<file path="config.mk">
export PLATFORM = ihp-sg13g2
export DESIGN_NAME = cronometru_bcd_param
export DESIGN_NICKNAME = d
export VERILOG_FILES = /design/src/rtl/cronometru_pkg.sv /design/src/rtl/bcd_cifra.sv /design/src/rtl/cronometru_bcd_param.sv
export SDC_FILE = /design/constraint.sdc
export NUM_CORES = 1
export LEC_CHECK = 0
export BUFFER_PORTS_ARGS = -buffer_cell sg13g2_buf_2
export CAP_MARGIN = 20
export CORE_ASPECT_RATIO = 0.9
export CORE_MARGIN = 20
export CORE_UTILIZATION = 45
export DETAILED_ROUTE_END_ITERATION = 10
export PLACE_DENSITY = 0.72
export SKIP_CTS_REPAIR_TIMING = 1
export SYNTH_ARGS = -nofsm -noshare
export SYNTH_HDL_FRONTEND = slang
export SYNTH_SLANG_ARGS = --single-unit
export TNS_END_PERCENT = 20
</file>
<file path="constraint.sdc">
create_clock -name clock -period 1.9 [get_ports clock]
set_input_delay 0.095 -clock clock [delete_from_list [all_inputs] [get_ports clock]]
set_output_delay 0.095 -clock clock [all_outputs]
set_load 0.01 [all_outputs]
</file>
<file path="src/rtl/cronometru_pkg.sv">
// cronometru_pkg: shared state encoding, BCD digit type and helpers for the BCD stopwatch
package cronometru_pkg;
    typedef enum logic [1:0] {IDLE = 2'd0, RUN = 2'd1, PAUSE = 2'd2, DONE = 2'd3} stare_t;
    typedef logic [3:0] bcd_t;
    localparam bcd_t BCD_MAX = 4'd9;
    function automatic bcd_t bcd_clamp(input bcd_t v);
        return (v > BCD_MAX) ? BCD_MAX : v;
    endfunction
endpackage

</file>
<file path="src/rtl/bcd_cifra.sv">
// bcd_cifra: one BCD digit register with up/down step and carry/borrow chaining
//   clock, reseteaza : clock and async active-low reset
//   clr_i, load_i    : synchronous clear (wins) and preload of val_i (clamped to 9)
//   en_i, jos_i      : step enable (tick AND incoming carry/borrow), direction (1 = down)
//   cifra_o, cout_o  : digit value, carry/borrow out to the next digit
module bcd_cifra
    import cronometru_pkg::*;
(
    input  logic clock,
    input  logic reseteaza,
    input  logic clr_i,
    input  logic load_i,
    input  bcd_t val_i,
    input  logic en_i,
    input  logic jos_i,
    output bcd_t cifra_o,
    output logic cout_o
);
    bcd_t cifra_q, cifra_d, pas;
    always_comb begin
        pas = jos_i ? ((cifra_q == 4'd0) ? BCD_MAX : cifra_q - 4'd1)
                    : ((cifra_q == BCD_MAX) ? 4'd0 : cifra_q + 4'd1);
        cifra_d = clr_i ? 4'd0 : load_i ? bcd_clamp(val_i) : en_i ? pas : cifra_q;
    end
    always_ff @(posedge clock or negedge reseteaza)
        if (!reseteaza) cifra_q <= 4'd0;
        else cifra_q <= cifra_d;
    assign cifra_o = cifra_q;
    assign cout_o = en_i & (jos_i ? (cifra_q == 4'd0) : (cifra_q == BCD_MAX));
endmodule

</file>
<file path="src/rtl/cronometru_bcd_param.sv">
// cronometru_bcd_param: parameterised BCD up/down stopwatch with prescaler, pause and optional lap
//   Inputs : clock, reseteaza (async active-low), start/sterge pulses, pauza level,
//            mod_jos (direction, latched on start), incarcare (down-count preload), tur (lap)
//   Outputs: cifre (live count), cifre_tur (lap value), stare (IDLE/RUN/PAUSE/DONE),
//            gata (count-down finished pulse), depasire (sticky up-count overflow)
//   Lap capture is compiled only with CRONOMETRU_LAP_EN; otherwise cifre_tur is 0.
module cronometru_bcd_param
    import cronometru_pkg::*;
#(
    parameter int NUM_CIFRE = 4,
    parameter int DIV_TICK  = 1
) (
    input  logic                   clock,
    input  logic                   reseteaza,
    input  logic                   start,
    input  logic                   pauza,
    input  logic                   sterge,
    input  logic                   mod_jos,
    input  logic [4*NUM_CIFRE-1:0] incarcare,
    input  logic                   tur,
    output logic [4*NUM_CIFRE-1:0] cifre,
    output logic [4*NUM_CIFRE-1:0] cifre_tur,
    output logic [1:0]             stare,
    output logic                   gata,
    output logic                   depasire
);
    localparam int W  = 4 * NUM_CIFRE;
    localparam int PW = (DIV_TICK > 1) ? $clog2(DIV_TICK) : 1;
    localparam logic [PW-1:0] PMAX = PW'(DIV_TICK - 1);
    stare_t          stare_q, stare_d;
    logic [PW-1:0]   presc_q, presc_d;
    logic            jos_q, jos_d, gata_q, gata_d, dep_q, dep_d;
    logic [NUM_CIFRE:0] carry;
    logic            accept, tick;
    assign accept   = (stare_q == IDLE) && start && !sterge;
    assign tick     = (stare_q == RUN) && !pauza && (presc_q == PMAX);
    assign carry[0] = tick;
    for (genvar i = 0; i < NUM_CIFRE; i++) begin : g_cifra
        bcd_cifra u_cifra (
            .clock    (clock),
            .reseteaza(reseteaza),
            .clr_i    (sterge),
            .load_i   (accept),
            .val_i    (mod_jos ? incarcare[4*i+:4] : 4'd0),
            .en_i     (carry[i]),
            .jos_i    (jos_q),
            .cifra_o  (cifre[4*i+:4]),
            .cout_o   (carry[i+1])
        );
    end
    always_comb begin
        stare_d = stare_q;
        presc_d = presc_q;
        jos_d   = jos_q;
        gata_d  = 1'b0;
        dep_d   = dep_q;
        if (sterge) begin
            stare_d = IDLE;
            presc_d = '0;
            dep_d   = 1'b0;
        end else begin
            case (stare_q)
                IDLE: if (start) begin
                    jos_d   = mod_jos;
                    presc_d = '0;
                    // clamping never turns a nonzero digit into zero, so a zero raw preload means zero
                    gata_d  = mod_jos && (incarcare == '0);
                    stare_d = gata_d ? DONE : RUN;
                end
                RUN: if (pauza) stare_d = PAUSE;
                else begin
                    presc_d = tick ? '0 : presc_q + 1'b1;
                    // a down tick from 00..01 is the one that lands on zero
                    if (tick && jos_q && (cifre == W'(1))) begin
                        stare_d = DONE;
                        gata_d  = 1'b1;
                    end
                    if (tick && !jos_q && carry[NUM_CIFRE]) dep_d = 1'b1;
                end
                PAUSE: if (!pauza) stare_d = RUN;
                DONE: ;
            endcase
        end
    end
    always_ff @(posedge clock or negedge reseteaza)
        if (!reseteaza) begin
            stare_q <= IDLE;
            presc_q <= '0;
            jos_q   <= 1'b0;
            gata_q  <= 1'b0;
            dep_q   <= 1'b0;
        end else begin
            stare_q <= stare_d;
            presc_q <= presc_d;
            jos_q   <= jos_d;
            gata_q  <= gata_d;
            dep_q   <= dep_d;
        end
    assign stare    = stare_q;
    assign gata     = gata_q;
    assign depasire = dep_q;
`ifdef CRONOMETRU_LAP_EN
    logic [W-1:0] tur_q, tur_d;
    assign tur_d = sterge ? '0 : (tur && (stare_q == RUN || stare_q == PAUSE)) ? cifre : tur_q;
    always_ff @(posedge clock or negedge reseteaza)
        if (!reseteaza) tur_q <= '0;
        else tur_q <= tur_d;
    assign cifre_tur = tur_q;
`else
    logic unused_tur;
    assign unused_tur = tur;
    assign cifre_tur  = '0;
`endif
endmodule

</file>
<file path="ihp-sg13g2_excerpts/config.mk">
# From ihp-sg13g2/config.mk (excerpt)
# The design's config.mk overrides what is set with ?=.
export DONT_USE_CELLS += \
sg13g2_lgcp_1 \
sg13g2_sighold \
sg13g2_slgcp_1 \
sg13g2_dfrbp_2
export IO_PLACER_V ?= Metal2
export IO_PLACER_H ?= Metal3
export MIN_ROUTING_LAYER    ?= Metal2
export MAX_ROUTING_LAYER    ?= Metal5
</file>
<file path="ihp-sg13g2_excerpts/tech.lef">
# From ihp-sg13g2/lef/sg13g2_tech.lef (excerpt)
LAYER Metal1
  TYPE ROUTING ;
  DIRECTION HORIZONTAL ;
  PITCH 0.42 ;
  WIDTH 0.16 ;
END Metal1
LAYER Metal2
  TYPE ROUTING ;
  DIRECTION VERTICAL ;
  PITCH 0.48 ;
  WIDTH 0.20 ;
END Metal2
LAYER Metal3
  TYPE ROUTING ;
  DIRECTION HORIZONTAL ;
  PITCH 0.42 ;
  WIDTH 0.20 ;
END Metal3
LAYER Metal4
  TYPE ROUTING ;
  DIRECTION VERTICAL ;
  PITCH 0.48 ;
  WIDTH 0.20 ;
END Metal4
LAYER Metal5
  TYPE ROUTING ;
  DIRECTION HORIZONTAL ;
  PITCH 0.42 ;
  WIDTH 0.20 ;
END Metal5
# From ihp-sg13g2/lef/sg13g2_stdcell.lef (excerpt)
SITE CoreSite
  CLASS CORE ;
  SIZE 0.48 BY 3.78 ;
END CoreSite
</file>
<file path="ihp-sg13g2_excerpts/setRC.tcl">
# From ihp-sg13g2/setRC.tcl (excerpt)
# Resistance in kohm and capacitance in pF, per um of wire. Final timing uses extracted values instead.
set_layer_rc -layer Metal2 -resistance 2.53519E-03 -capacitance 1.69121E-04
set_layer_rc -layer Metal3 -resistance 1.54329E-03 -capacitance 1.82832E-04
set_layer_rc -layer Metal4 -resistance 6.31424E-04 -capacitance 1.66454E-04
set_layer_rc -layer Metal5 -resistance 6.84051E-04 -capacitance 8.57431E-05
set_wire_rc -signal -resistance 2.07259E-03 -capacitance 1.73072E-04
set_wire_rc -clock -resistance 2.48603E-03 -capacitance 1.44812E-04
</file>
<file path="ihp-sg13g2_excerpts/cells.lib">
/* An excerpt, not the whole library; the values are those that the flow read. Cells: for some kinds
   of gate, the type with the most instances after synthesis of run 1. It also covers part of the
   worst setup path after synthesis of run 1. Some of that path's arcs have their delay table, with
   only the index points near the path's slews and loads. Of an arc's conditions, only those that
   set its delay on the path are kept. Other cells, attributes and tables are omitted. */
/* ihp-sg13g2/lib/sg13g2_stdcell_typ_1p20V_25C.lib */
library (sg13g2_stdcell_typ_1p20V_25C) {
  delay_model : table_lookup;
  capacitive_load_unit (1,pf);
  leakage_power_unit : "1pW";
  time_unit : "1ns";
  voltage_unit : "1V";
  input_threshold_pct_fall : 50;
  input_threshold_pct_rise : 50;
  nom_temperature : 25;
  nom_voltage : 1.2;
  output_threshold_pct_fall : 50;
  output_threshold_pct_rise : 50;
  slew_lower_threshold_pct_fall : 20;
  slew_lower_threshold_pct_rise : 20;
  slew_upper_threshold_pct_fall : 80;
  slew_upper_threshold_pct_rise : 80;
  operating_conditions (sg13g2_stdcell_typ_1p20V_25C) {
    process : 1;
    temperature : 25;
    voltage : 1.2;
  }
  lu_table_template (TIMING_DELAY_7x7ds1) {
    variable_1 : input_net_transition;
    variable_2 : total_output_net_capacitance;
  }
  cell (sg13g2_buf_1) {
    area : 7.2576;
    cell_leakage_power : 110.317;
    pin (X) {
      direction : "output";
      function : "A";
    }
    pin (A) {
      direction : "input";
      capacitance : 0.00226339;
    }
  }
  cell (sg13g2_buf_8) {
    area : 23.5872;
    pin (X) {
      direction : "output";
      function : "A";
      timing () {
        related_pin : "A";
        timing_sense : positive_unate;
        timing_type : combinational;
        cell_fall (TIMING_DELAY_7x7ds1) {
          index_1 ("0.0186, 0.0966");
          index_2 ("0.001, 0.1872");
          values ( \
            "0.0630408, 0.128584", \
            "0.100198, 0.166951" \
          );
        }
      }
    }
    pin (A) {
      direction : "input";
      capacitance : 0.00856578;
    }
  }
  cell (sg13g2_dfrbpq_1) {
    area : 48.9888;
    cell_leakage_power : 510.516;
    pin (Q) {
      direction : "output";
      function : "IQ";
      timing () {
        related_pin : "CLK";
        timing_sense : non_unate;
        timing_type : rising_edge;
        cell_fall (TIMING_DELAY_7x7ds1) {
          index_1 ("0.0186, 0.0966");
          index_2 ("0.001, 0.0234");
          values ( \
            "0.154285, 0.209118", \
            "0.191894, 0.246853" \
          );
        }
      }
    }
    pin (CLK) {
      direction : "input";
      capacitance : 0.00276968;
    }
    pin (D) {
      direction : "input";
      capacitance : 0.00141962;
    }
    pin (RESET_B) {
      direction : "input";
      capacitance : 0.00508666;
    }
    ff (IQ,IQN) {
      clear : "RESET_B'";
      clocked_on : "CLK";
      next_state : "D";
    }
  }
  cell (sg13g2_mux2_1) {
    area : 18.144;
    pin (X) {
      direction : "output";
      function : "(!S*A0)+(S*A1)";
      timing () {
        related_pin : "S";
        timing_sense : negative_unate;
        timing_type : combinational;
        when : "(A0 * !A1)";
        cell_fall (TIMING_DELAY_7x7ds1) {
          index_1 ("0.174, 0.3294");
          index_2 ("0.001, 0.0234");
          values ( \
            "0.193266, 0.259153", \
            "0.223782, 0.289763" \
          );
        }
      }
    }
    pin (A0) {
      direction : "input";
      capacitance : 0.00278055;
    }
    pin (A1) {
      direction : "input";
      capacitance : 0.00288461;
    }
    pin (S) {
      direction : "input";
      capacitance : 0.00505031;
    }
  }
  cell (sg13g2_nor4_2) {
    area : 21.7728;
    pin (Y) {
      direction : "output";
      function : "!(A+B+C+D)";
      timing () {
        related_pin : "D";
        timing_sense : negative_unate;
        timing_type : combinational;
        cell_rise (TIMING_DELAY_7x7ds1) {
          index_1 ("0.0186, 0.0966");
          index_2 ("0.001, 0.0468");
          values ( \
            "0.0622659, 0.339914", \
            "0.0865372, 0.365531" \
          );
        }
      }
    }
    pin (A) {
      direction : "input";
      capacitance : 0.00575888;
    }
    pin (B) {
      direction : "input";
      capacitance : 0.00571716;
    }
    pin (C) {
      direction : "input";
      capacitance : 0.00567206;
    }
    pin (D) {
      direction : "input";
      capacitance : 0.00553397;
    }
  }
  cell (sg13g2_o21ai_1) {
    area : 9.072;
    cell_leakage_power : 126.64;
    pin (Y) {
      direction : "output";
      function : "!((A1+A2)*B1)";
      timing () {
        related_pin : "A1";
        timing_sense : negative_unate;
        timing_type : combinational;
        cell_rise (TIMING_DELAY_7x7ds1) {
          index_1 ("0.0186, 0.0966");
          index_2 ("0.001, 0.0234");
          values ( \
            "0.0668415, 0.223627", \
            "0.0953483, 0.256032" \
          );
        }
      }
    }
    pin (A1) {
      direction : "input";
      capacitance : 0.00337155;
    }
    pin (A2) {
      direction : "input";
      capacitance : 0.0033406;
    }
    pin (B1) {
      direction : "input";
      capacitance : 0.00320963;
    }
  }
  cell (sg13g2_or4_1) {
    area : 14.5152;
    pin (X) {
      direction : "output";
      function : "(A+B+C+D)";
      timing () {
        related_pin : "C";
        timing_sense : positive_unate;
        timing_type : combinational;
        cell_fall (TIMING_DELAY_7x7ds1) {
          index_1 ("0.0186, 0.0966");
          index_2 ("0.001, 0.0234");
          values ( \
            "0.166238, 0.252877", \
            "0.191865, 0.279143" \
          );
        }
      }
    }
    pin (A) {
      direction : "input";
      capacitance : 0.00258785;
    }
    pin (B) {
      direction : "input";
      capacitance : 0.00249715;
    }
    pin (C) {
      direction : "input";
      capacitance : 0.00246439;
    }
    pin (D) {
      direction : "input";
      capacitance : 0.00238229;
    }
  }
}
</file>
== Cells and area after synthesis of run 1, for the excerpt's cell types ==
{| class="wikitable"
|+ Instances and area
! cell type !! count !! total area (um2)
|-
| o21ai_1 || 35 || 317.5
|-
| buf_1 || 27 || 196.0
|-
| dfrbpq_1 || 22 || 1077.8
|-
| mux2_1 || 11 || 199.6
|-
| buf_8 || 7 || 165.1
|-
| nor4_2 || 1 || 21.8
|-
| or4_1 || 1 || 14.5
|-
| types not in the excerpt (27) || 196 || 1915.7
|-
| total || 300 || 3907.9
|}

== Worst setup path after synthesis of run 1, arc by arc ==
No wires, ideal clock.

* Kind: register -> register
* Clock arrival at the launching flip-flop: 0.0000 ns

{| class="wikitable"
|+ Arcs
! cell type !! arc !! edge in and out !! slew at the input (ns) !! fanout !! load capacitance (pF) !! arc delay (ns)
|-
| dfrbpq_1 || CLK to Q || rise to fall || 0.0000 || 2 || 0.0184 || 0.1879
|-
| buf_8 || A to X || fall to fall || 0.0644 || 10 || 0.0274 || 0.0943
|-
| or4_1 || C to X || fall to fall || 0.0273 || 1 || 0.0054 || 0.1859
|-
| nor4_2 || D to Y || fall to rise || 0.0496 || 1 || 0.0033 || 0.0859
|-
| o21ai_1 || B1 to Y || rise to fall || 0.0961 || 3 || 0.0083 || 0.0883
|-
| o21ai_1 || A1 to Y || fall to rise || 0.0739 || 4 || 0.0204 || 0.2251
|-
| mux2_1 || S to X || rise to fall || 0.2339 || 1 || 0.0014 || 0.2063
|}

* Arrival time: 1.0738 ns
* Required time: 1.7776 ns
* Setup slack: 0.7038 ns

==> results of run 1 <==
## worst max path at each step
stage | cells after the start | to | startpoint
finish | 6 | g_cifra[3].u_cifra.cifra_o[1] | jos_q
CTS | 6 | g_cifra[3].u_cifra.cifra_o[1] | jos_q
floorplan | 6 | g_cifra[3].u_cifra.cifra_o[3] | g_cifra[0].u_cifra.cifra_o[1]
global route | 6 | g_cifra[3].u_cifra.cifra_o[1] | jos_q
detailed placement | 6 | g_cifra[3].u_cifra.cifra_o[0] | stare[0]
global placement | 6 | g_cifra[3].u_cifra.cifra_o[0] | jos_q
## state kept, by name (all words and copies together), names as in the netlist
signal                   flops
presc_q                      1
stare                        2
jos_q                        1
depasire                     1
g_cifra.u_cifra.cifra_o     16
gata                         1
## per-stage QoR
stage | utilization [%] | setup slack (ns) | total power, mW
floorplan | - | 0.704 | 1.21
finish | 52.2 | 0.480 | 1.53
global placement | 51.1 | 0.526 | 1.31
CTS | 52.2 | 0.496 | 1.53
detailed placement | 51.1 | 0.517 | 1.32
global route | 52.2 | 0.374 | 1.62
## logic make-up after synthesis
family | count (synthesis) | share of synthesized area (%)
buffers and inverters | 48 | 12.4
DFF | 22 | 27.6
AOI/OAI and AO/OA | 77 | 20.6
muxes | 11 | 5.11
xor gates and xnor gates | 2 | 0.743
and+or+nand+nor | 139 | 33.4
other | 1 | 0.186
## power by group through the flow
stage	logic [mW]	clock network, mW	registers, mW
6_report	0.555	0.213	0.765
5_1_grt	0.609	0.234	0.772
4_1_cts	0.553	0.216	0.764
3_5_place_dp	0.550	0	0.772
3_3_place_gp	0.542	0	0.771
2_1_floorplan	0.444	0	0.761
## area by class of cell
cell class              instances  area, um^2
clock buffers                   5        72.6
tie cells                      16         116
repair buffers                 71         590
flip-flops and latches         22        1080
clock inverters                 2        10.9
inverters                       8        43.5
multi-input cells             229        2340
fillers                       514        3900
## layout by cell type (no fill, tap or decap), types with 6 or more instances in the layout
cell      netlist  routed
a21o_1         11      11
a21oi_1        13      13
a221oi_1        9       9
a22oi_1         9       9
and2_1          6       6
buf_1          27      30
buf_2           1      41
dfrbpq_1       22      22
inv_1           8      10
mux2_1         11      11
nand2_1        18      18
nand2b_1       18      18
nand3_1        12      12
nand3b_1       11      11
nor2_1         22      22
nor2b_1        12      12
nor3_1          6       6
nor4_1          9       9
o21ai_1        35      35
or2_1          10      10
tielo           1      16
## layer usage
layer   global-route usage [%]  wire length [um]
Metal2                    16.7              4430
Metal4                       0               156
Metal3                    11.2              4140
Metal5                       0                 0
==> results by stage, run 1 <==
Status:
- The flow ran to the end, and the final reports show no timing, DRC or antenna violations.

Global routing:
- The via count of the first global-routing pass is 2,204.
- The global-route wire length before repair is 13.6 mm.
- The remaining global-route overflow is 0.
- The number of antenna violations at the first check in global routing is 0.
- The maximum number of pins on one net before global-route repair is 9.
- The overall routing resource usage is under 10%.

Pwr:
- The maximum ir drop on the vdd rail is approximately 3.2 mV.
- Of the total power, the clock network draws between 10% and 20%.
- Net switching is 30.9% of the power.
- The sequential power share is 49.9%.
- The share of total power dissipated in combinational logic is about 36%.
- Internal power comes to roughly 1.1 mW.
- In this run the power density over the cells is roughly 360 nW/um^2.
- The analysis attributes to cell leakage a power of 256 nW.
- The net switching power is ~0.47 mW.

STA:
- Setup repair after global routing left no endpoint under its margin.
- The final number of hold-violating endpoints is 0.
- The count of pins over their slew limit was 0.
- The number of failing setup endpoints in the final timing report is 0.
- After routing, the total negative slack on setup checks comes to 0 ns.
- Measured against its own limit, the worst slew margin works out to about 88%.
- The final clock skew is 0.00549 ns.
- For the pin with the worst max-slew slack, the measured transition is roughly 0.3 ns.
- The highest attainable clock frequency is 704 MHz.
- The shortest period the worst path allows is about 1.4 ns.
- The max-fanout violation count is 0.
- The post-route worst hold slack is roughly 0.07 ns.
- The part of the cycle the worst path needs is about three quarters.

Drt:
- The first-pass iteration count of the detailed router is 4.
- Dividing the detail-routed wire length by the instance count gives ~25 um.
- After detailed routing, the number of remaining DRC violations is 0.
- The wire length reported by the detailed router is roughly 8.7 mm.
- For this block, the initial DRC count from the detailed router was 135.
- The number of routed nets with antenna violations is 0.
- After detailed routing, the number of vias per cell comes to 6.07.
- For this block, the via count after detailed routing is between 2,000 and 2,500.

Worst setup path:
- The stage delay of the slowest cell on the critical path is between 0.2 and 0.3 ns.
- The register-to-register setup slack is around 0.48 ns.
- The startpoint identified for the worst register-to-register timing path is jos_q.
- The endpoint identified for the worst register-to-register timing path is g_cifra[3].u_cifra.cifra_o[1].
- For the worst setup path, the data arrival time is around 1.5 ns.
- The worst setup path is captured at a flop.
- The worst setup path is launched from a flop.
- The critical path goes through buf_1, nand2b_1, nor4_1, o21ai_1, o21ai_1, mux2_1.
- The worst reg2reg path depth is 6.
- The worst path required time is 1.98 ns.
- The library cell contributing the largest single delay on the critical path is o21ai_1.
- Of all nets on the critical path, the largest fanout is 6.
- The cell seen most often among critical-path stages is o21ai_1.
- The start-to-end type of the worst setup path is reg2reg.
- The number of buffers and inverters on the critical path is 1.
- Among cell families on the critical path, the largest total delay comes from compound AO/OA/AOI/OAI gates.

Placed design:
- The cell count after placement is about 350.
- Summing all placed instances gives a cell area of between 4000 and 5000 um^2.
- Routability-driven placement finished with a final weighted congestion of between 0.5 and 0.6.
- In this run the tool buffered the top-level ports with 41 buffer cells.
- The half-perimeter wire length after placement is 7.09 mm.

Worst hold path:
- The hold path startpoint is sterge.
- The depth of the worst hold-timing path is 2.
- The destination of the worst hold path is depasire.
- The path type of the worst min-delay path is in2reg.

Run:
- The max capacitance violation total is 0.

Finish:
- Of the cells placed in the final design, the portion with a size suffix greater than 1 is 14.2%.
- The final instance area is approximately 4200 um^2.
- The count of antenna diodes in the layout is 0.
- The non-filler instance count after layout is around 350.
- The synthesis-to-layout area growth is 8.68%.
- The number of nets in the finished design is 376.

Floorplan:
- In this run the standard cell core region covers between 8000 and 9000 um^2.
- The starting density of the core is between 40% and 50%.
- During tapcell insertion the tool placed 0 well taps.
- Measured along the x axis, the die boundary spans 138 um.
- After floorplanning, the core was divided into 22 placement rows.
- The height of the chip is 128 um.
- The floorplan step defined a die boundary enclosing 17,800 um^2.
- The number of top-level pins is between 50 and 60.

Logic synthesis:
- Synthesis inferred 22 register bits.
- The prevailing post-synth register cell is dfrbpq_1.
- After synthesis, the most frequently instantiated cells are o21ai_1, buf_1, dfrbpq_1, nor2_1.
- Sorting the synthesized cells by area gives the leading types as dfrbpq_1, o21ai_1, mux2_1.
- The netlist uses 34 different library cells.
- The post-synth design cell area is 3910 um^2.
- Of all cell types, the one taking the most synthesized area is dfrbpq_1.
- Synthesis handed over a netlist of 300 instances.
- The mean cell area of the mapped netlist is 13.0 um^2.
- For this run, the number of Yosys warnings is 1.
- Among all cell types in the netlist, the one instantiated most often is o21ai_1.
- After synthesis, flip-flops and latches occupy 27.6% of the total area.
- The proportion of netlist area held by the largest area contributor is 27.6%.

Clock tree:
- The maximum clock insertion buffer count is 2.
- The later pin in the worst-skew pair is clocked with a latency of 0.20 ns.
- After clock tree synthesis, the clock-pin slew on the worst setup and hold paths is around 0.050 ns.
- The clock tree from TritonCTS is built.
- The H-tree was split into 2 levels.
- For this design, the sink count on the clock tree is 22.
- The tree is rooted in a buf_4.
- In this run, CTS created clock tree buffers numbering 5.
No activity file was read; power rests on OpenSTA's default activity.
==> inputs of run 2 (changes only) <==
--- a/config.mk
+++ b/config.mk
@@ -5,13 +5,14 @@
 export SDC_FILE = /design/constraint.sdc
 export NUM_CORES = 1
 export LEC_CHECK = 0
+export ABC_AREA = 1
 export BUFFER_PORTS_ARGS = -buffer_cell sg13g2_buf_2
 export CAP_MARGIN = 20
 export CORE_ASPECT_RATIO = 0.9
 export CORE_MARGIN = 20
 export CORE_UTILIZATION = 45
 export DETAILED_ROUTE_END_ITERATION = 10
-export PLACE_DENSITY = 0.72
+export PLACE_DENSITY = 0.74
 export SKIP_CTS_REPAIR_TIMING = 1
 export SYNTH_ARGS = -nofsm -noshare
 export SYNTH_HDL_FRONTEND = slang
==> constraint.sdc (replaced) <==
create_clock -name clock -period 1.4 [get_ports clock]
set_input_delay 0.07 -clock clock [delete_from_list [all_inputs] [get_ports clock]]
set_output_delay 0.07 -clock clock [all_outputs]
set_load 0.01 [all_outputs]
==> results by stage, run 2 <==
Pwr:
- The total chip power is about 2.6 mW.
- The power per unit of standard cell area is 659 nW/um^2.
- The worst-case IR drop observed on VDD is between 5 and 6 mV.
- The leakage power of the design is approximately 220 nW.

STA:
- At the pin with the least slew margin, the transition time is about 0.25 ns.
- Timing would allow up to about 810 MHz.
- The max-fanout violation count was 0.
- For the final routed database, the setup TNS stands at 0 ns.
- After layout, the worst path uses 88.1% of the clock period.
- The count of pins over their slew limit is 0.
- Setup repair after global routing left no endpoint under its margin.
- Hold is met by about 0.091 ns.
- The final clock skew is ~0.0075 ns.
- The worst path setup slack after routing is 0.167 ns.
- Headroom to the max-slew limit came out at 90.1%.
- For the finished layout, the period the worst path requires is about 1.2 ns.
- The final number of hold-violating endpoints came to 0.
- The number of failing setup endpoints in the final timing report is 0.

Logic synthesis:
- In the synthesized netlist, the cells that appear most often are nand2_1, inv_1, nand3_1.
- Summed over all instances, the cell type with the most area after synthesis is dfrbpq_1.
- The warning count from the yosys run is 1.
- After synthesis, flip-flops and latches occupy 31.8% of the total area.
- The synthesized netlist devotes approximately 15% of its cell area to compound gates.
- Synthesis handed over a netlist of about 290 instances.
- The unique cell type count in the Yosys netlist is 27.
- The most used flip-flop cell after synthesis is dfrbpq_1.
- Each instance of the synthesized netlist takes up on average approximately 12 um^2.
- Yosys instantiated no cell more often than nand2_1.
- By area the synthesized netlist is led by dfrbpq_1, nand2_1, nand3_1.
- Summed over its instances, the top area cell type makes up a little under a third of the synthesized netlist area.
- The share of synthesized area spent on multiplexers is 0%.
- After synthesis the cells add up to 3390 um^2.
- After Yosys synthesis, XOR and XNOR cells account for 5.14% of the synthesized area.
- Summing the areas of all and, or, nand and nor instances in the mapped netlist gives between 30% and 40% of the synthesized area.
- The post-synthesis register bit count is 22.
- By area, the combinational part of the netlist is dominated by simple AND/OR/NAND/NOR gates.

Finish:
- The count of antenna diodes in the layout is 0.
- The register with the most flip-flops in the layout has 16 of them.
- The number of nets in the finished design is 374.
- Once layout is complete, the cells apart from fillers number approximately 350.
- Compared with the post-synthesis result, the final layout area differs by 14.9%.
- The most common library cell in the layout ignoring fill and taps is nand2_1.
- The top cell types in the final layout, fill and taps aside, are nand2_1, buf_2, inv_1, nand3_1, a21oi_1.
- The finished cells cover 3890 um^2.
- The utilization of the core after routing is ~54%.
- Of the cells placed in the final design, the portion with a size suffix greater than 1 is between 10% and 20%.

Global routing:
- The via count of the first global-routing pass is about 2,000.
- The first global-routing pass estimated ~12 mm of wire.
- After global routing the overflow that remains totals 0.
- Across every metal layer, demand over resource in global routing totals about 6.8%.
- The number of antenna violations at the first check in global routing was 0.
- The maximum number of pins on one net before global-route repair is 9.

Clock tree:
- The H-tree was split into 2 levels.
- Counting along the longest clock path gives a buffer depth of 2.
- The library cell used as clock root buffer is buf_4.
- Clock-pin slew was measured on the worst setup and hold paths at roughly 0.040 ns.
- Buffers inserted during clock tree synthesis total 5.
- The later-pin clock latency in the skew report is around 0.19 ns.
- TritonCTS built the clock tree.
- The clock net in this run drives a total of 22 sinks.

Worst setup path:
- The worst path arrival time is roughly 1.3 ns.
- The kind of launch point of the worst setup path is a flop.
- The top fanout value on the critical path is 7.
- The start-to-end type of the worst setup path is reg2reg.
- The worst path required time is approximately 1.5 ns.
- The endpoint kind of the worst setup timing path is a flop.

Drt:
- In the routed design, unresolved DRC markers number 0.
- Before antenna repair, the detailed router went through 4 iterations.
- After detailed routing, the Metal3 layer carries 3.50 mm of wire.
- The routed design has slightly below 8 mm of wire.
- Detailed routing placed a total of roughly 250 um of wire on Metal4.
- The number of routed nets with antenna violations is 0.
- The overall via count from detail_route is around 2,000.
- In the final routing, the length of wire on Metal2 measures about 3.9 mm.
- The average wire per standard cell is approximately 22 um.
- The violation count after the first detailed-route iteration is 94.
- The ratio of routed vias to standard cells is 5.65.
- In this run the top signal layer used is Metal5.

Run:
- The tool flagged a number of max-cap violations equal to 0.

Placed design:
- The post-placement worst setup slack is between 0.1 and 0.15 ns.
- The half-perimeter wire length after placement is 6.42 mm.
- Once placement finished, the instance area stood at about 3800 um^2.
- Including well taps, the total number of placed cells is approximately 340.
- The congestion estimate from routability-driven global placement came to between 0.5 and 0.6.
- Buffers placed on the I/O ports in this run total around 40.

Floorplan:
- The placement row count is 21.
- The total area inside the core boundary comes to 7240 um^2.
- The die is approximately 120 um tall.
- The number of tap cells inserted is 0.
- The number of top-level pins is 59.
- The floorplan step defined a die boundary enclosing approximately 16,000 um^2.
- The starting density of the core is 46.8%.
- The floorplan step set the die width to 131 um.

Status:
- The run finished with clean final reports.

Worst hold path:
- The path type of the worst min-delay path is in2reg.
run 2: cell count changes in the layout (fill, tap and decap cells not counted), sizes merged, moves of 11 or more:
| cell | previous run | this run |
|---|---|---|
| buf | 76 | 61 |
| inv | 10 | 38 |
| a21oi | 13 | 26 |
| o21ai | 35 | 23 |
| nand2 | 18 | 63 |
| nand2b | 19 | 6 |
| mux2 | 11 | 0 |
| nand3 | 12 | 27 |
run 2: per-layer routing:
| metal | vias up | GRT usage (%) |
|---|---|---|
| Metal2 | 880 | 16.8 |
| Metal1 | 1054 | - |
| Metal5 | - | 0 |
| Metal4 | 5 | 0 |
| Metal3 | 44 | 11.1 |
run 2: path summary, 6_finish.rpt:
| path | start | to | slack, ns | cells after the start |
|---|---|---|---|---|
| worst max-delay path | g_cifra[3].u_cifra.cifra_o[0] | stare[1] | 0.17 | 9 |
| worst min-delay path | sterge | depasire | 0.09 | 2 |
| worst max register to register | g_cifra[3].u_cifra.cifra_o[0] | stare[1] | 0.17 | 9 |
| worst min register to register | presc_q | presc_q | 0.31 | 2 |
| max in group asynchronous | reseteaza | g_cifra[2].u_cifra.cifra_o[0] | 0.95 | 2 |
| min in group asynchronous | reseteaza | g_cifra[3].u_cifra.cifra_o[1] | 0.13 | 1 |
run 2: report_power, final:
| part | total, mW | internal, mW | switching [mW] |
|---|---|---|---|
| Clock | 0.277 | 0.136 | 0.140 |
| Combinational | 1.07 | 0.434 | 0.636 |
| Sequential | 1.22 | 1.07 | 0.146 |
| Total | 2.57 | 1.64 | 0.923 |
run 2: final cells by class:
cell class	instances	area (um^2)
fill	453	3350
multi-input combinational	214	1930
sequential	22	1080
timing repair buffer	56	488
inverter	36	203
tie	16	116
clock buffer	5	72.6
clock inverter	2	10.9
run 2: cells by family after synthesis:
logic type / count (synthesis)
buffers and inverters: 57
other: 1
flip-flops: 22
AND/OR/NAND/NOR: 146
XOR/XNOR: 12
AO/OA/AOI/OAI: 56
run 2: worst max-delay path: stages (launching register included):
cell and delay [ns]:
dfrbpq_1 0.24, nor2_1 0.15, nand3_1 0.21, nor2_1 0.10
nand3_1 0.13, nand2_1 0.06, nand2_1 0.09, nand2_1 0.05
nand2_1 0.05, nand2_1 0.03
==> inputs of run 3 (changes only) <==
--- a/config.mk
+++ b/config.mk
@@ -10,9 +10,9 @@
 export CAP_MARGIN = 20
 export CORE_ASPECT_RATIO = 0.9
 export CORE_MARGIN = 20
-export CORE_UTILIZATION = 45
+export CORE_UTILIZATION = 54
 export DETAILED_ROUTE_END_ITERATION = 10
-export PLACE_DENSITY = 0.74
+export PLACE_DENSITY = 0.86
 export SKIP_CTS_REPAIR_TIMING = 1
 export SYNTH_ARGS = -nofsm -noshare
 export SYNTH_HDL_FRONTEND = slang
==> results by stage, run 3 (synthesis results as in run 2) <==
Floorplan:
- The starting density of the core is about 57%.
- The total area inside the core boundary comes to between 5000 and 6000 um^2.
- The floorplan step set the die height to 115 um.
- After floorplanning, the core was divided into 19 placement rows.
- The number of top-level pins is approximately 60.
- The die extent in x is 123 um.
- The area of the die is roughly 14,000 um^2.
- Tap insertion was completed with 0 tapcells.

Worst setup path:
- The worst path required time is around 1.5 ns.
- The start-to-end type of the worst setup path is reg2reg.
- Data on the critical path arrives at its endpoint at between 1 and 1.5 ns.
- STA classifies the critical path endpoint as a flop.
- Of all nets on the critical path, the largest fanout is 8.
- The kind of launch point of the worst setup path is a flop.

STA:
- The count of pins over their slew limit was 0.
- The max-fanout violation count is 0.
- The clock arrives with ~0.0052 ns of skew.
- The headroom to the max-slew limit is about nine tenths.
- Setup violations remaining at the end of the flow were counted as 0.
- The highest attainable clock frequency is between 700 and 800 MHz.
- For the final routed database, the setup TNS stands at 0 ns.
- Setup slack closes at between 0.1 and 0.15 ns.
- Setup repair after global routing left no endpoint under its margin.
- The final number of hold-violating endpoints was 0.
- The part of the cycle the worst path needs is around nine tenths.
- The shortest period the worst path allows is 1.26 ns.
- At the pin with the least slew margin, the transition time is 0.227 ns.

Finish:
- For this run, the post-layout net count is between 300 and 400.
- The flip-flop count of the largest register, all copies and words added is 16.
- The count of antenna diodes in the layout is 0.
- The utilization of the core after routing is 64.8%.
- The library cells used most frequently in the layout, excluding fill and tap cells, are nand2_1, buf_2, inv_1, nand3_1, a21oi_1.
- Cells with a size suffix above 1 make up between 15 and 20% of the layout.
- Summing all non-filler instances in the final layout gives an area of around 3900 um^2.
- The synthesis-to-layout area growth is 14.1%.
- The most common library cell in the layout ignoring fill and taps is nand2_1.

Global routing:
- For this run, the total global-route usage over all layers was measured as roughly 7.4%.
- The remaining global-route overflow is 0.
- The number of antenna violations at the first check in global routing is 0.
- The global-route wire length before repair is about 12 mm.
- The via count of the first global-routing pass was approximately 2,000.
- The maximum number of pins on one net before global-route repair is 9.

Drt:
- In the routed design, unresolved DRC markers number 0.
- The violation count after the first detailed-route iteration is around 110.
- The first-pass iteration count of the detailed router is 4.
- The overall via count from detail_route is 1,973.
- The wire length reported by the detailed router is approximately 7.3 mm.
- Once detail routing completed, the nets flagged for antenna violations numbered 0.
- The ratio of routed vias to standard cells is roughly 5.7.
- The average wire per standard cell is ~21 um.

Clock tree:
- The clock-pin slew on the worst setup and hold paths is approximately 0.040 ns.
- At the later pin of the worst-skew pair, clock insertion delay measures 0.19 ns.
- The maximum clock insertion buffer count is 2.
- The tree built by TritonCTS fans out to 22 sinks.
- The library cell used as clock root buffer is buf_4.
- The H-tree depth reported by CTS is 2.
- The clock tree from TritonCTS is built.
- The clock buffer count from CTS is 5.

Worst hold path:
- The path type of the worst min-delay path is in2reg.

Pwr:
- The leakage power of the design is ~150 nW.
- Across the VDD grid, the largest voltage drop is around 5.6 mV.
- The power per unit of standard cell area is 660 nW/um^2.
- The total chip power is about 2.5 mW.

Placed design:
- At the placement stage, the worst setup path has a slack of 0.137 ns.
- The half-perimeter wire length after placement is ~6.2 mm.
- Routability-driven placement finished with a final weighted congestion of between 0.5 and 0.6.
- The cell area after placement is around 3800 um^2.
- The number of input and output port buffers inserted is 41.

Status:
- The run finished with clean final reports.

Run:
- The max capacitance violation total is 0.
-- run 3: cell types whose count changed in the layout (fill, tap and decap cells not counted) --
cell	before	now
buf_1	14	10
-- run 3: path summary, 6_finish.rpt --
path / cells past startpoint / endpoint / from / slack (ns)
setup / recovery: 9 / g_cifra[0].u_cifra.cifra_o[1] / stare[1] / 0.14
hold / removal: 2 / depasire / sterge / 0.09
setup reg to reg: 9 / g_cifra[0].u_cifra.cifra_o[1] / stare[1] / 0.14
hold reg to reg: 2 / presc_q / presc_q / 0.31
max in group asynchronous: 2 / stare[1] / reseteaza / 0.97
min in group asynchronous: 1 / jos_q / reseteaza / 0.14
-- run 3: report_power, final --
part	switching [mW]	internal [mW]	total [mW]
registers	0.161	1.07	1.24
logic	0.612	0.427	1.04
clock network	0.139	0.136	0.275
-- run 3: cell type report --
| type | count | area (um^2) |
|---|---|---|
| inverter | 36 | 203 |
| multi-input combinational | 214 | 1930 |
| clock inverter | 2 | 10.9 |
| fill | 327 | 2100 |
| tie | 16 | 116 |
| clock buffer | 5 | 72.6 |
| timing repair buffer | 52 | 459 |
| sequential | 22 | 1080 |
-- run 3: through the flow --
step	hold slack [ns]	std cells
finish	0.0868	347
CTS	0.0796	346
global route	0.0930	347
detailed placement	0.280	339
global placement	0.291	339
floorplan	0.167	309
-- run 3: routing by layer --
layer	GRT usage (%)	up-vias	routed length, um
Metal3	11.5	55	3350
Metal4	0	0	283
Metal2	19.2	869	3710
Metal1	-	1049	-
Metal5	0	-	0
-- run 3: critical path, cell delays in order, from the launching register on --
cell and delay [ns]:
dfrbpq_1 0.24, nor2_2 0.10, nand2_2 0.06, nor2_2 0.13, nand2_2 0.12, inv_2 0.10, buf_1 0.13, nand3_1 0.10
a21oi_1 0.09, nand2b_1 0.07
